## config.mk

```make
export PLATFORM = ihp-sg13g2
export DESIGN_NAME = input_sequencer
export DESIGN_NICKNAME = d
export VERILOG_FILES = /design/src/rtl/input_sequencer.sv
export SDC_FILE = /design/constraint.sdc
export NUM_CORES = 1
export LEC_CHECK = 0
export BUFFER_PORTS_ARGS = -buffer_cell sg13g2_buf_2
export CAP_MARGIN = 20
export CORE_MARGIN = 20
export CORE_UTILIZATION = 40
export DETAILED_ROUTE_END_ITERATION = 8
export PLACE_DENSITY = 0.72
export SYNTH_ARGS = -nofsm -noshare
export SYNTH_HDL_FRONTEND = slang
export SYNTH_SLANG_ARGS = --single-unit
export TNS_END_PERCENT = 100
```

## constraint.sdc

```tcl
create_clock -name clk -period 1.11 [get_ports clk]
set_input_delay 0.0555 -clock clk [delete_from_list [all_inputs] [get_ports clk]]
set_output_delay 0.0555 -clock clk [all_outputs]
set_load 0.01 [all_outputs]
```

## src/rtl/input_sequencer.sv

```systemverilog
`default_nettype none
// +----------------------------------------------------------------------------+
// | Module  : input_sequencer                                                  |
// | Brief   : Latches a thickness triple, sweeps wavelength index 1..N_WL      |
// |           through the phase stage and streams the captured phases out.     |
// |           Optional macro SEQ_SWEEP_CNT_EN enables the sweep counter.       |
// | Revision: 1.0                                                              |
// +----------------------------------------------------------------------------+
module input_sequencer #(
    parameter int PD   = 12,
    parameter int P    = 22,
    parameter int N_WL = 6
) (
    input  logic              clk,
    input  logic              rst_n,
    input  logic              in_valid,
    output logic              in_ready,
    input  logic [PD+P-1:0]   in_d0,
    input  logic [PD+P-1:0]   in_d1,
    input  logic [PD+P-1:0]   in_d2,
    output logic [2:0]        cntr,
    output logic [PD+P-1:0]   d0,
    output logic [PD+P-1:0]   d1,
    output logic [PD+P-1:0]   d2,
    input  logic [8+P-1:0]    p0,
    input  logic [8+P-1:0]    p1,
    input  logic [8+P-1:0]    p2,
    input  logic [8+P-1:0]    p3,
    output logic              out_valid,
    input  logic              out_ready,
    output logic [2:0]        out_wl,
    output logic              out_last,
    output logic [8+P-1:0]    out_p0,
    output logic [8+P-1:0]    out_p1,
    output logic [8+P-1:0]    out_p2,
    output logic [8+P-1:0]    out_p3,
    output logic [15:0]       sweep_cnt
);

    localparam int         c_DW      = PD + P;
    localparam int         c_PW      = 8 + P;
    localparam logic [2:0] c_LAST_WL = 3'(N_WL);

    typedef enum logic [0:0] {
        S_IDLE  = 1'b0,
        S_SWEEP = 1'b1
    } state_t;

    state_t            state_q, state_d;
    logic [2:0]        cntr_q, cntr_d;
    logic [c_DW-1:0]   d0_q, d0_d, d1_q, d1_d, d2_q, d2_d;
    logic              out_valid_q, out_valid_d;
    logic [2:0]        out_wl_q, out_wl_d;
    logic              out_last_q, out_last_d;
    logic [c_PW-1:0]   out_p0_q, out_p0_d, out_p1_q, out_p1_d;
    logic [c_PW-1:0]   out_p2_q, out_p2_d, out_p3_q, out_p3_d;

    logic w_capture;
    logic w_at_last;

    // A new result may enter the output register whenever it is empty or being drained.
    assign w_capture = (state_q == S_SWEEP) && (!out_valid_q || out_ready);
    assign w_at_last = (cntr_q == c_LAST_WL);

    always_comb begin
        state_d     = state_q;
        cntr_d      = cntr_q;
        d0_d        = d0_q;
        d1_d        = d1_q;
        d2_d        = d2_q;
        out_valid_d = out_valid_q;
        out_wl_d    = out_wl_q;
        out_last_d  = out_last_q;
        out_p0_d    = out_p0_q;
        out_p1_d    = out_p1_q;
        out_p2_d    = out_p2_q;
        out_p3_d    = out_p3_q;

        if (out_valid_q && out_ready) begin
            out_valid_d = 1'b0;
        end

        case (state_q)
            S_IDLE: begin
                if (in_valid) begin
                    state_d = S_SWEEP;
                    cntr_d  = 3'd1;
                    d0_d    = in_d0;
                    d1_d    = in_d1;
                    d2_d    = in_d2;
                end
            end
            S_SWEEP: begin
                if (w_capture) begin
                    out_valid_d = 1'b1;
                    out_wl_d    = cntr_q;
                    out_last_d  = w_at_last;
                    out_p0_d    = p0;
                    out_p1_d    = p1;
                    out_p2_d    = p2;
                    out_p3_d    = p3;
                    if (w_at_last) begin
                        state_d = S_IDLE;
                        cntr_d  = 3'd0;
                    end else begin
                        cntr_d  = cntr_q + 3'd1;
                    end
                end
            end
            default: begin
                state_d = S_IDLE;
                cntr_d  = 3'd0;
            end
        endcase
    end

    always_ff @(posedge clk) begin
        if (!rst_n) begin
            state_q     <= S_IDLE;
            cntr_q      <= 3'd0;
            d0_q        <= '0;
            d1_q        <= '0;
            d2_q        <= '0;
            out_valid_q <= 1'b0;
            out_wl_q    <= 3'd0;
            out_last_q  <= 1'b0;
            out_p0_q    <= '0;
            out_p1_q    <= '0;
            out_p2_q    <= '0;
            out_p3_q    <= '0;
        end else begin
            state_q     <= state_d;
            cntr_q      <= cntr_d;
            d0_q        <= d0_d;
            d1_q        <= d1_d;
            d2_q        <= d2_d;
            out_valid_q <= out_valid_d;
            out_wl_q    <= out_wl_d;
            out_last_q  <= out_last_d;
            out_p0_q    <= out_p0_d;
            out_p1_q    <= out_p1_d;
            out_p2_q    <= out_p2_d;
            out_p3_q    <= out_p3_d;
        end
    end

`ifdef SEQ_SWEEP_CNT_EN
    logic [15:0] sweep_cnt_q, sweep_cnt_d;

    always_comb begin
        sweep_cnt_d = sweep_cnt_q;
        if (w_capture && w_at_last && (sweep_cnt_q != 16'hFFFF)) begin
            sweep_cnt_d = sweep_cnt_q + 16'd1;
        end
    end

    always_ff @(posedge clk) begin
        if (!rst_n) begin
            sweep_cnt_q <= 16'h0000;
        end else begin
            sweep_cnt_q <= sweep_cnt_d;
        end
    end

    assign sweep_cnt = sweep_cnt_q;
`else
    assign sweep_cnt = 16'h0000;
`endif

    assign in_ready  = (state_q == S_IDLE);
    assign cntr      = cntr_q;
    assign d0        = d0_q;
    assign d1        = d1_q;
    assign d2        = d2_q;
    assign out_valid = out_valid_q;
    assign out_wl    = out_wl_q;
    assign out_last  = out_last_q;
    assign out_p0    = out_p0_q;
    assign out_p1    = out_p1_q;
    assign out_p2    = out_p2_q;
    assign out_p3    = out_p3_q;

endmodule
`default_nettype wire
```

# After elaboration in Yosys (flattened, before gate mapping)
# Index checks and enable logic that the tools add are counted.
# word_totals
reg_bits	231
out_inout_bits	247
# op_classes
add_sub_neg	1
eq_ne	3
mux	11
bitwise_logic	1
reduce_logical	7
# ops
cell	count
$mux 3	3
$mux 1	6
$pmux 3 s2	1
$reduce_and 2->1	3
$add 3x1->3 const B	1
$eq 3x3->1 const B	1
$logic_and 1x1->1	2
$ne 2x1->1 const B	1
$ne 2x2->1 const B	1
$pmux 1 s2	1
$logic_not 1->1	1
$logic_or 1x1->1	1
$not 1->1	1

# Longest topological paths before layout
# Gate-level depths: netlist of the first run.
# logic_depth
word_depth	5
depth_mapped	8
depth_no_buf	4

# Worst setup path after synthesis of the first run
# No wires, ideal clock.
# synth_timing
kind	reg-to-reg
from	register out_valid_q, in the netlist out_valid
to	register out_p0_q[0], in the netlist out_p0[0]
setup_time_ns	0.128
t_arrival_ns	0.817
required_ns	0.982
slack_ns	0.165
stages_incl_launch_ff	8
period_less_slack_ns	0.945
path_cell_list	dfrbpq_1 nor2b_2 nand2b_2 buf_16 buf_16 buf_16 nand2_2 a21oi_2
# synth_between
elab_chain_len	4
# synth_rtl
element	line_no	source
from (decl)	52	logic out_valid_q, out_valid_d;
from (signal assigned)	137	out_valid_q <= out_valid_d;
$logic_not 1->1	62	assign w_capture = (state_q == S_SWEEP) && (!out_valid_q || out_ready);
$logic_or 1x1->1	62	
$logic_and 1x1->1	62	
$reduce_and 2->1 (no line)	--	
to (signal assigned)	140	out_p0_q <= out_p0_d;
to (decl)	55	logic [c_PW-1:0] out_p0_q, out_p0_d, out_p1_q, out_p1_d;
# No other way between the ends.
# A chain may end at the register's enable or synchronous reset.

# Worst setup path after layout of the first run
# layout_timing
from	register state_q
to	register d2_q[23], in the netlist d2[23]
# layout_between
elab_chain_len	2
# layout_rtl
element	line_no	source
from (decl)	49	state_t state_q, state_d;
from (signal assigned)	132	state_q <= state_d;
$not 1->1 (no line)	--	
$reduce_and 2->1 (no line)	--	
to (signal assigned)	123	d2_q <= '0;
to (signal assigned)	136	d2_q <= d2_d;
to (decl)	51	logic [c_DW-1:0] d0_q, d0_d, d1_q, d1_d, d2_q, d2_d;
# No other way between the ends.

==> flow_summary.toml, run 1 <==
[timing]
worst_pin_slew_ns = 0.2304
max_clk_rate_mhz = 939.2
final.period_utilization_pct = 95.92
grt_setup_unrepaired = "no"
number_of_max_fanout_violations_in_the_final_report = 0
report.final.slew_viol_count = 0
fin_skew_ns = 0.007260
timing.setup.tns_ns = 0
hold_violations = 0
setup-violations-final = 0
timing.max_slew.rel_slack_pct = 90.81
fin_crit_ns = 1.065

[final_layout]
layout.cells.most_common = "sg13g2_buf_2"
fillerInstances = 2069
nets = 2261
utilization_pct = 65.82
layout-drive-gt1-share_pct = 33.28
commonest_non_fill_non_tap_cells_in_the_layout = "sg13g2_buf_2, sg13g2_nand2_1, sg13g2_tiehi"
syn_to_layout_area_delta_pct = 59.59
n_antenna_cell = 0

[flow_run]
cap_viol_max_count = 0

[die]
num_rows = 56
design.die.area_um2 = 66490
starting_density_of_the_core_pct = 41.24
num_tap_cells = 0
die_height_um = 257.9
die-width_um = 257.9
pin_count = 473
fp.coreArea_um2 = 46030

[grt]
grt-busiest-layer = "Metal2"
maximum_number_of_pins_on_one_net_before_global_route_repair = 9
grtUsagemetal4_pct = 1.005
gr-usage-metal3_pct = 16.18
grt_first_pass_wirelength_um = 85850
initial_antenna_violation_count = 0
global_route.usage.metal2_pct = 30.43
vias_in_the_first_global_route = 10766
grt_remaining_overflow = 0
groute.usage.overall_pct = 11.49

[logic_synthesis]
mappedNetlistArea_um2 = 18980
muxShareOfSynthArea_pct = 0
yosys_warnings = 1
netlist_instances = 1033
synth.ff_latch_count = 231
area_fraction_in_compound_gates_after_synthesis_pct = 12.52
yosys.area_share.simple_pct = 20.14
avgSynthCellArea_um2 = 18.38
ys_types = 26
synthXorXnorAreaFrac_pct = 0
synth_comb_area_leader = "simple AND/OR/NAND/NOR gates"
ys_seq_area_share_pct = 59.61

[cts]
clock_sink_count = 231
cts_tree = "built"
cts_root_buf = "sg13g2_buf_8"
cts-buffers-inserted = 38
clock_path_buffers = 3
cts.clk_slew.worst_paths_ns = 0.03
cts.htree.levels = 3
source_to_sink_clock_delay_at_the_later_pin_of_the_worst_skew_pair_ns = 0.29

[setup_path]
worstReg2RegEnd = "d2[23]$_SDFFE_PN0P_"
setup.worst_path.start = "state_q$_SDFF_PN0_"
element_type_at_the_critical_path_end = "flop"
worst-r2r-cell-count = 6
worstSetupStartpointType = "flop"
setup.reg_to_reg.worst_slack_ns = 0.05
worst_ep_required_time_ns = 1.25
worst-setup-path-type = "reg2reg"
cp.arrival_ns = 1.20
path_max_fanout = 8
reg2reg_from = "state_q$_SDFF_PN0_"

[routing]
routed-via-count = 10549
route.detailed.wl_per_inst_um = 29.34
drt_pre_antenna_iters = 5
drt-initial-drc-count = 690
route.antenna.remaining_nets = 0
wirelength_um = 59770
detail_route.vias_per_cell = 5.179
route.detailed.drc = 0

[place]
portBuffers = 456
post-dp-hpwl_um = 41420
routabilityCongestion = 0.6053

[power_and_ir_drop]
power.density_cell_area_nw_per_um2 = 718.9
vdd_ir_drop_max_mv = 11.74
total_leakage_power_nw = 1269

[run_status]
status = "finished clean"

[min_path]
hold_crit_class = "in2reg"
timing.hold.worst.start = "in_valid"
whs_endpoint = "state_q$_SDFF_PN0_"
hold-path-cell-count = 4
## cell families after synthesis
group	Yosys count
AND/OR/NAND/NOR	470
AO/OA/AOI/OAI	232
flip-flops	231
buffers and inverters	98
other	2
## flip-flops by register name, indices dropped and copies added, names as in the netlist
register,flops
out_p2,30
cntr,3
out_last,1
out_p1,30
d1,34
state_q,1
d2,34
out_p3,30
out_p0,30
out_valid,1
d0,34
out_wl,3
## how the worst max path moves through the flow
stage,to,slack (ns),cells past startpoint
final,d2[23]$_SDFFE_PN0P_,0.05,6
after floorplan,out_p0[0]$_SDFFE_PN0P_,0.16,7
after global placement,out_p2[11]$_SDFFE_PN0P_,-0.005,6
after detailed placement,out_p2[14]$_SDFFE_PN0P_,-0.14,7
after CTS,out_p1[29]$_SDFFE_PN0P_,0.003,8
after global routing,out_p2[28]$_SDFFE_PN0P_,0.002,8
## synth_stat cells, drive strengths merged
library cell | number | area [µm²]
a21oi | 230 | 2359
and2 | 1 | 9.072
buf | 94 | 1430
dfrbpq | 231 | 11320
inv | 4 | 23.59
nand2 | 349 | 2714
nand2b | 105 | 958.0
nand3 | 1 | 9.072
nand3b | 1 | 12.70
nand4 | 1 | 10.89
nor2 | 4 | 32.66
nor2b | 5 | 48.99
nor3 | 3 | 27.22
o21ai | 2 | 18.14
tiehi | 1 | 7.258
tielo | 1 | 7.258
## routing by layer
metal	part of all wire [%]	vias to the layer above	routed length, µm
Metal4	5.8	0	3494
Metal2	54	4892	32460
Metal1	-	5271	-
Metal5	0	-	0
Metal3	40	386	23820
## power breakdown
group | switching, mW | total (mW) | internal, mW
clock network | 2.52 | 7.29 | 4.78
logic | 1.16 | 2.48 | 1.32
registers | 0.176 | 12.0 | 11.8
## layout make-up
cell class,instances,area (µm²),area share [%]
Clock buffer,41,1664,5.492
Clock inverter,1,5.443,0.01797
Inverter,4,23.59,0.07785
Multi-Input combinational cell,702,6234,20.58
Sequential cell,231,11320,37.36
Tie cell,247,1793,5.917
Timing Repair Buffer,811,9259,30.56
## metrics by stage
stage | cell area [µm²] | std cells | hold slack [ns] | setup slack, ns | total power [mW]
after floorplan | 20760 | 1278 | 0.1401 | 0.1646 | 13.10
after global placement | 24760 | 1766 | 0.2232 | -0.004859 | 13.87
after detailed placement | 24780 | 1769 | 0.2272 | -0.1400 | 13.91
after CTS | 30140 | 2037 | 0.03820 | 0.002551 | 21.69
after global routing | 30300 | 2037 | 0.04800 | 0.001894 | 22.37
final | 30300 | 2037 | 0.06739 | 0.04528 | 21.78
## worst max-delay path, stage by stage, from the launching register on
cell	delay, ns
sg13g2_dfrbpq_2	0.22
sg13g2_nor2b_2	0.10
sg13g2_buf_8	0.12
sg13g2_buf_4	0.12
sg13g2_buf_2	0.13
sg13g2_nand2_1	0.09
sg13g2_a21oi_1	0.13
## what timing repair did
item | in CTS | in global routing
endpoints found under the hold margin | 224 | 0
endpoints found under the setup margin | 69 | 95
pin swaps | 0 | 0
resized for setup | 8 | 33
hold buffers | 223 | 0
cloned | 0 | 0
setup buffers | 3 | 0
No activity file was read; power rests on OpenSTA's default activity.
==> run 2, diff against run 1 <==
--- a/config.mk
+++ b/config.mk
@@ -5,12 +5,13 @@
 export SDC_FILE = /design/constraint.sdc
 export NUM_CORES = 1
 export LEC_CHECK = 0
+export ABC_AREA = 1
 export BUFFER_PORTS_ARGS = -buffer_cell sg13g2_buf_2
 export CAP_MARGIN = 20
 export CORE_MARGIN = 20
 export CORE_UTILIZATION = 40
 export DETAILED_ROUTE_END_ITERATION = 8
-export PLACE_DENSITY = 0.72
+export PLACE_DENSITY = 0.73
 export SYNTH_ARGS = -nofsm -noshare
 export SYNTH_HDL_FRONTEND = slang
 export SYNTH_SLANG_ARGS = --single-unit
==> run 2 against run 1 <==
  * Sequential power about the same
  * Combinational power is 6% higher
  * First-iteration DRC count increased by 11%
  * Maximum frequency down 0.89%
  * Clock power is essentially flat
  * Setup slack got worse by 0.0095 ns
==> flow_summary.toml, run 2 <==
[routing]
drt_pre_antenna_iters = 4
wirelength_um = 57290
route.antenna.remaining_nets = 0
route.detailed.drc = 0
routed-via-count = 10823
route.detailed.wl_per_inst_um = 28.12
drt-initial-drc-count = 763
detail_route.vias_per_cell = 5.313

[final_layout]
nets = 2261
syn_to_layout_area_delta_pct = 60.07
n_antenna_cell = 0
layout-drive-gt1-share_pct = 27.88
commonest_non_fill_non_tap_cells_in_the_layout = "sg13g2_buf_2, sg13g2_tiehi, sg13g2_a21oi_1, sg13g2_dfrbpq_1, sg13g2_inv_1"
layout.cells.most_common = "sg13g2_buf_2"
instances_no_fill = 2037

[die]
die_height_um = 254.6
num_tap_cells = 0
num_rows = 56
fp.coreArea_um2 = 45320
pin_count = 473
die-width_um = 254.6
design.die.area_um2 = 64810
starting_density_of_the_core_pct = 40.64

[logic_synthesis]
synthXorXnorAreaFrac_pct = 0
ys_types = 19
yosys.area_share.simple_pct = 0.9162
yosys.area.top_type_share_pct = 61.44
netlist_instances = 1033
area_fraction_in_compound_gates_after_synthesis_pct = 22.51
synth_largest_area_cell = "sg13g2_dfrbpq_1"
synth_flop_cell = "sg13g2_dfrbpq_1"
synth.ff_latch_count = 231
mappedNetlistArea_um2 = 18420
ys_seq_area_share_pct = 61.44
synth_comb_area_leader = "compound AO/OA/AOI/OAI gates"
yosys_warnings = 1
synth.top_cells.by_count = "sg13g2_a21oi_1, sg13g2_dfrbpq_1, sg13g2_inv_1"
synth_area_leaders = "sg13g2_dfrbpq_1, sg13g2_a21oi_1, sg13g2_o21ai_1, sg13g2_inv_1, sg13g2_buf_16"
avgSynthCellArea_um2 = 17.83
muxShareOfSynthArea_pct = 0

[timing]
timing.setup.tns_ns = 0
grt_setup_unrepaired = "yes"
worst_pin_slew_ns = 0.1822
final.period_utilization_pct = 96.78
max_clk_rate_mhz = 930.9
setup-violations-final = 0
fin_crit_ns = 1.074
timing.max_slew.rel_slack_pct = 92.73
hold_violations = 0
postLayoutSetupSlackWorst_ns = 0.03576
fin_skew_ns = 0.004815
report.final.slew_viol_count = 0
minimum_hold_slack_ns = 0.02537
number_of_max_fanout_violations_in_the_final_report = 0

[place]
placed_cells = 1771
pre_cts_ws_ns = 0.02131
portBuffers = 456
post-dp-hpwl_um = 38730
routabilityCongestion = 0.6067

[cts]
clock_path_buffers = 3
cts.htree.levels = 3
cts_tree = "built"
source_to_sink_clock_delay_at_the_later_pin_of_the_worst_skew_pair_ns = 0.29
cts.clk_slew.worst_paths_ns = 0.02
cts_root_buf = "sg13g2_buf_8"
clock_sink_count = 231
cts-buffers-inserted = 38

[setup_path]
worst_ep_required_time_ns = 1.27
critPathTopFamily = "buffers and inverters"
path_max_fanout = 7
slowest_delay_ns = 0.21
worstSetupStartpointType = "flop"
cp.arrival_ns = 1.23
cell_by_cell_listing_of_the_critical_path = "inv_4 > nand2_2 > buf_2 > buf_1 > buf_2 > o21ai_1 > a21oi_2"
critical_path.slowest_cell = "sg13g2_dfrbpq_2"
critical_path.n_buffers_inverters = 4
worst-setup-path-type = "reg2reg"
element_type_at_the_critical_path_end = "flop"
cp_common_cell = "sg13g2_buf_2"

[grt]
grt_remaining_overflow = 0
initial_antenna_violation_count = 0
vias_in_the_first_global_route = 10570
groute.usage.overall_pct = 11.17
maximum_number_of_pins_on_one_net_before_global_route_repair = 9
grt_first_pass_wirelength_um = 82140

[power_and_ir_drop]
vdd_ir_drop_max_mv = 9.940
total_leakage_power_nw = 1283
totalPowerFinal_mw = 22.17
power.density_cell_area_nw_per_um2 = 752.0

[flow_run]
cap_viol_max_count = 0

[run_status]
status = "finished clean"

[min_path]
hold_crit_class = "in2reg"
run 2: cell types whose count changed after synthesis, moves of 25 or more:
cell | before | now
sg13g2_nand2_2 | 50 | 4
sg13g2_nand2_1 | 299 | 7
sg13g2_a21oi_1 | 180 | 231
sg13g2_a21oi_2 | 50 | 0
sg13g2_buf_1 | 42 | 17
sg13g2_o21ai_1 | 2 | 226
sg13g2_nand2b_1 | 104 | 0
sg13g2_inv_1 | 3 | 227
run 2: timing repair:
action / in CTS / in global routing
hold endpoints to repair: 223 / 0
resized for setup: 0 / 16
setup endpoints to repair: 0 / 51
hold buffers: 223 / 0
setup buffers: 0 / 1
run 2: cell type report:
type	count	area, µm²
Clock buffer	41	1664
Clock inverter	1	5.443
Fill cell	2018	15830
Inverter	229	1254
Multi-Input combinational cell	477	4320
Sequential cell	231	11320
Tie cell	247	1793
Timing Repair Buffer	811	9128
run 2: through the flow:
| stage | util [%] | area, µm² |
|---|---|---|
| 3_5_place_dp | 53.23 | 24120 |
| 3_3_place_gp | 53.23 | 24120 |
| 5_1_grt | 65.06 | 29480 |
| 2_1_floorplan | - | 20200 |
| 4_1_cts | 64.95 | 29430 |
| 6_report | 65.06 | 29480 |
run 2: kinds of logic (layout without fill, tap and decap cells):
logic type | count (synthesis) | after routing
buf+inv | 323 | 1082
compound gates | 457 | 457
other cells | 2 | 247
flops | 231 | 231
simple gates | 20 | 20
run 2: final timing paths:
path,end,cells after the start,from,slack (ns)
max,d1[18]$_SDFFE_PN0P_,7,state_q$_SDFF_PN0_,0.04
max reg2reg,d1[18]$_SDFFE_PN0P_,7,state_q$_SDFF_PN0_,0.04
min,d0[14]$_SDFFE_PN0P_,3,in_d0[14],0.03
min reg2reg,out_p0[15]$_SDFFE_PN0P_,2,out_p0[15]$_SDFFE_PN0P_,0.28
run 2: where the power goes:
group | switching, mW | total, mW | internal (mW)
combinational | 1.32 | 2.63 | 1.30
clock | 2.50 | 7.27 | 4.78
sequential | 0.228 | 12.3 | 12.0
run 2: worst reg2reg max path, stage delays in order, from the launching register on:
cell and delay [ns]:
sg13g2_dfrbpq_2 0.21, sg13g2_inv_4 0.04, sg13g2_nand2_2 0.08, sg13g2_buf_2 0.13, sg13g2_buf_1 0.10, sg13g2_buf_2 0.13, sg13g2_o21ai_1 0.17, sg13g2_a21oi_2 0.08
run 2: metal layers:
| metal | routed length, µm | track usage (%) |
|---|---|---|
| Metal5 | 15 | 0 |
| Metal4 | 3892 | 0.9168 |
| Metal3 | 21610 | 14.76 |
| Metal2 | 31760 | 30.89 |
==> run 3, diff against run 2 <==
--- a/config.mk
+++ b/config.mk
@@ -9,9 +9,9 @@
 export BUFFER_PORTS_ARGS = -buffer_cell sg13g2_buf_2
 export CAP_MARGIN = 20
 export CORE_MARGIN = 20
-export CORE_UTILIZATION = 40
+export CORE_UTILIZATION = 49
 export DETAILED_ROUTE_END_ITERATION = 8
-export PLACE_DENSITY = 0.73
+export PLACE_DENSITY = 0.86
 export SYNTH_ARGS = -nofsm -noshare
 export SYNTH_HDL_FRONTEND = slang
 export SYNTH_SLANG_ARGS = --single-unit
==> run 3 against run 2 <==
  * The flow now finishes with violations (setup timing)
  * Critical endpoint is now out_p0[16]$_SDFFE_PN0P_
  * Via count increased by 10%
  * Clock power increased by 1%
  * Critical path type unchanged
  * Register-to-register slack got worse by 0.05 ns
  * Non-clock buffer count decreased by 6
  * Hold slack got worse by 0.0023 ns
  * First-iteration DRC count increased by 57%
  * Cell count decreased by 0.29%
  * Flip-flop and latch count unchanged
  * Clock skew increased by 0.0037 ns
  * Maximum frequency decreased by 4.8%
  * Utilization increased by 15 points
  * Sequential share of layout area increased by 0.45 points
==> flow_summary.toml, run 3 (synthesized netlist as in run 2, its figures left out) <==
[run_status]
status = "finished, violations left"
violated_checks = "setup timing"

[place]
post-dp-hpwl_um = 40420
placed_cells = 1778
pre_cts_ws_ns = 0.02765
routabilityCongestion = 0.6314
portBuffers = 456

[die]
pin_count = 473
num_tap_cells = 0
fp.coreArea_um2 = 36560
num_rows = 50
die-width_um = 233.9
starting_density_of_the_core_pct = 50.38
design.die.area_um2 = 54700
die_height_um = 233.9

[flow_run]
cap_viol_max_count = 0

[cts]
cts-buffers-inserted = 38
clock_path_buffers = 3
cts_tree = "built"
cts.clk_slew.worst_paths_ns = 0.03
cts.htree.levels = 3
source_to_sink_clock_delay_at_the_later_pin_of_the_worst_skew_pair_ns = 0.29
clock_sink_count = 231
cts_root_buf = "sg13g2_buf_8"

[routing]
wirelength_um = 66960
detailroute.wirelength.metal3_um = 24410
route.antenna.remaining_nets = 0
wl_metal2_um = 34990
route.detailed.drc = 0
routed-via-count = 11904
drt-initial-drc-count = 1198
routed-wl-metal4_um = 7442
drt_pre_antenna_iters = 5
route.detailed.wl_per_inst_um = 32.97
detail_route.vias_per_cell = 5.861

[power_and_ir_drop]
share_seq_of_total_power_pct = 55.0
power.clock.fraction_pct = 32.9
power.share.switching_pct = 19.26
vdd_ir_drop_max_mv = 13.45
total_leakage_power_nw = 782.6
switchingPower_mw = 4.310
power.density_cell_area_nw_per_um2 = 768.1
comb_power_share_pct = 12.1
internal_power_mw = 18.07

[final_layout]
n_antenna_cell = 0
layout.cells.most_common = "sg13g2_buf_2"
utilization_pct = 79.69
commonest_non_fill_non_tap_cells_in_the_layout = "sg13g2_buf_2, sg13g2_dfrbpq_1, sg13g2_tiehi"
fillerInstances = 1182
instances_no_fill = 2031
syn_to_layout_area_delta_pct = 58.19
nets = 2255
layout-drive-gt1-share_pct = 27.38

[min_path]
hold_crit_class = "in2reg"
hold-path-cell-count = 3

[grt]
initial_antenna_violation_count = 0
grt_first_pass_wirelength_um = 94050
groute.usage.overall_pct = 15.48
grt_remaining_overflow = 0
vias_in_the_first_global_route = 11223
maximum_number_of_pins_on_one_net_before_global_route_repair = 9

[timing]
timing.max_slew.rel_slack_pct = 92.00
hold_violations = 0
max_clk_rate_mhz = 886.0
final.period_utilization_pct = 101.7
minimum_hold_slack_ns = 0.02302
fin_crit_ns = 1.129
fin_skew_ns = 0.008536
setup-violations-final = 1
report.final.slew_viol_count = 0
postLayoutSetupSlackWorst_ns = -0.01867
number_of_max_fanout_violations_in_the_final_report = 0
worst_pin_slew_ns = 0.2006

[setup_path]
worst-setup-path-type = "reg2reg"
worst_ep_required_time_ns = 1.24
path_max_fanout = 7
worst-r2r-cell-count = 7
worstSetupStartpointType = "flop"
element_type_at_the_critical_path_end = "flop"
cp.arrival_ns = 1.26
[run 3: power groups by stage]
stage	sequential [mW]	combinational, mW	clock (mW)
CTS	12.3	2.47	7.25
finish	12.3	2.71	7.37
global placement	12.3	1.90	0
detailed placement	12.3	1.98	0
floorplan	12.4	0.946	0
global route	12.3	2.89	7.64
[run 3: worst paths after layout]
kind                                from                      end  slack [ns]
setup / recovery    out_valid$_SDFF_PN0_  out_p0[16]$_SDFFE_PN0P_       -0.02
hold / removal                     p2[9]   out_p2[9]$_SDFFE_PN0P_        0.02
setup reg to reg    out_valid$_SDFF_PN0_  out_p0[16]$_SDFFE_PN0P_       -0.02
hold reg to reg   out_p3[6]$_SDFFE_PN0P_   out_p3[6]$_SDFFE_PN0P_        0.29
[run 3: metal layers]
layer   global-route usage (%)  up-vias  part of all wire (%)
Metal1                       -     5247                     -
Metal2                   42.66     5681                    52
Metal5                 0.02532        -                  0.19
Metal3                   19.57      956                    36
Metal4                   2.573       20                    11
[run 3: critical path, stage by stage, from the launching register on]
cell and delay, ns:
sg13g2_dfrbpq_1 0.20, sg13g2_nand2_2 0.09, sg13g2_nand2_2 0.06, sg13g2_buf_4 0.12
sg13g2_buf_2 0.11, sg13g2_buf_2 0.14, sg13g2_o21ai_1 0.11, sg13g2_a21oi_1 0.15
[run 3: repair_timing]
item                                    CTS  global route
gates resized for setup                   0            23
endpoints found under the hold margin   210             1
setup buffers                             0             0
hold buffers                            210             1
endpoints found under the setup margin    0            40
[run 3: final cells by class]
class	count	area (µm²)	area share, %
Sequential cell	231	11320	38.84
Timing Repair Buffer	805	8778	30.13
Multi-Input combinational cell	477	4326	14.85
Tie cell	247	1793	6.153
Clock buffer	41	1664	5.711
Inverter	229	1254	4.303
Clock inverter	1	5.443	0.01868
[run 3: metrics by stage]
| step | instance area, µm² | power, mW | setup TNS, ns |
|---|---|---|---|
| after CTS | 29070 | 21.97 | 0 |
| after global placement | 23970 | 14.21 | 0 |
| final | 29140 | 22.38 | -0.01867 |
| after detailed placement | 23970 | 14.31 | 0 |
| after global routing | 29140 | 22.88 | -0.09366 |
| after floorplan | 20200 | 13.37 | 0 |
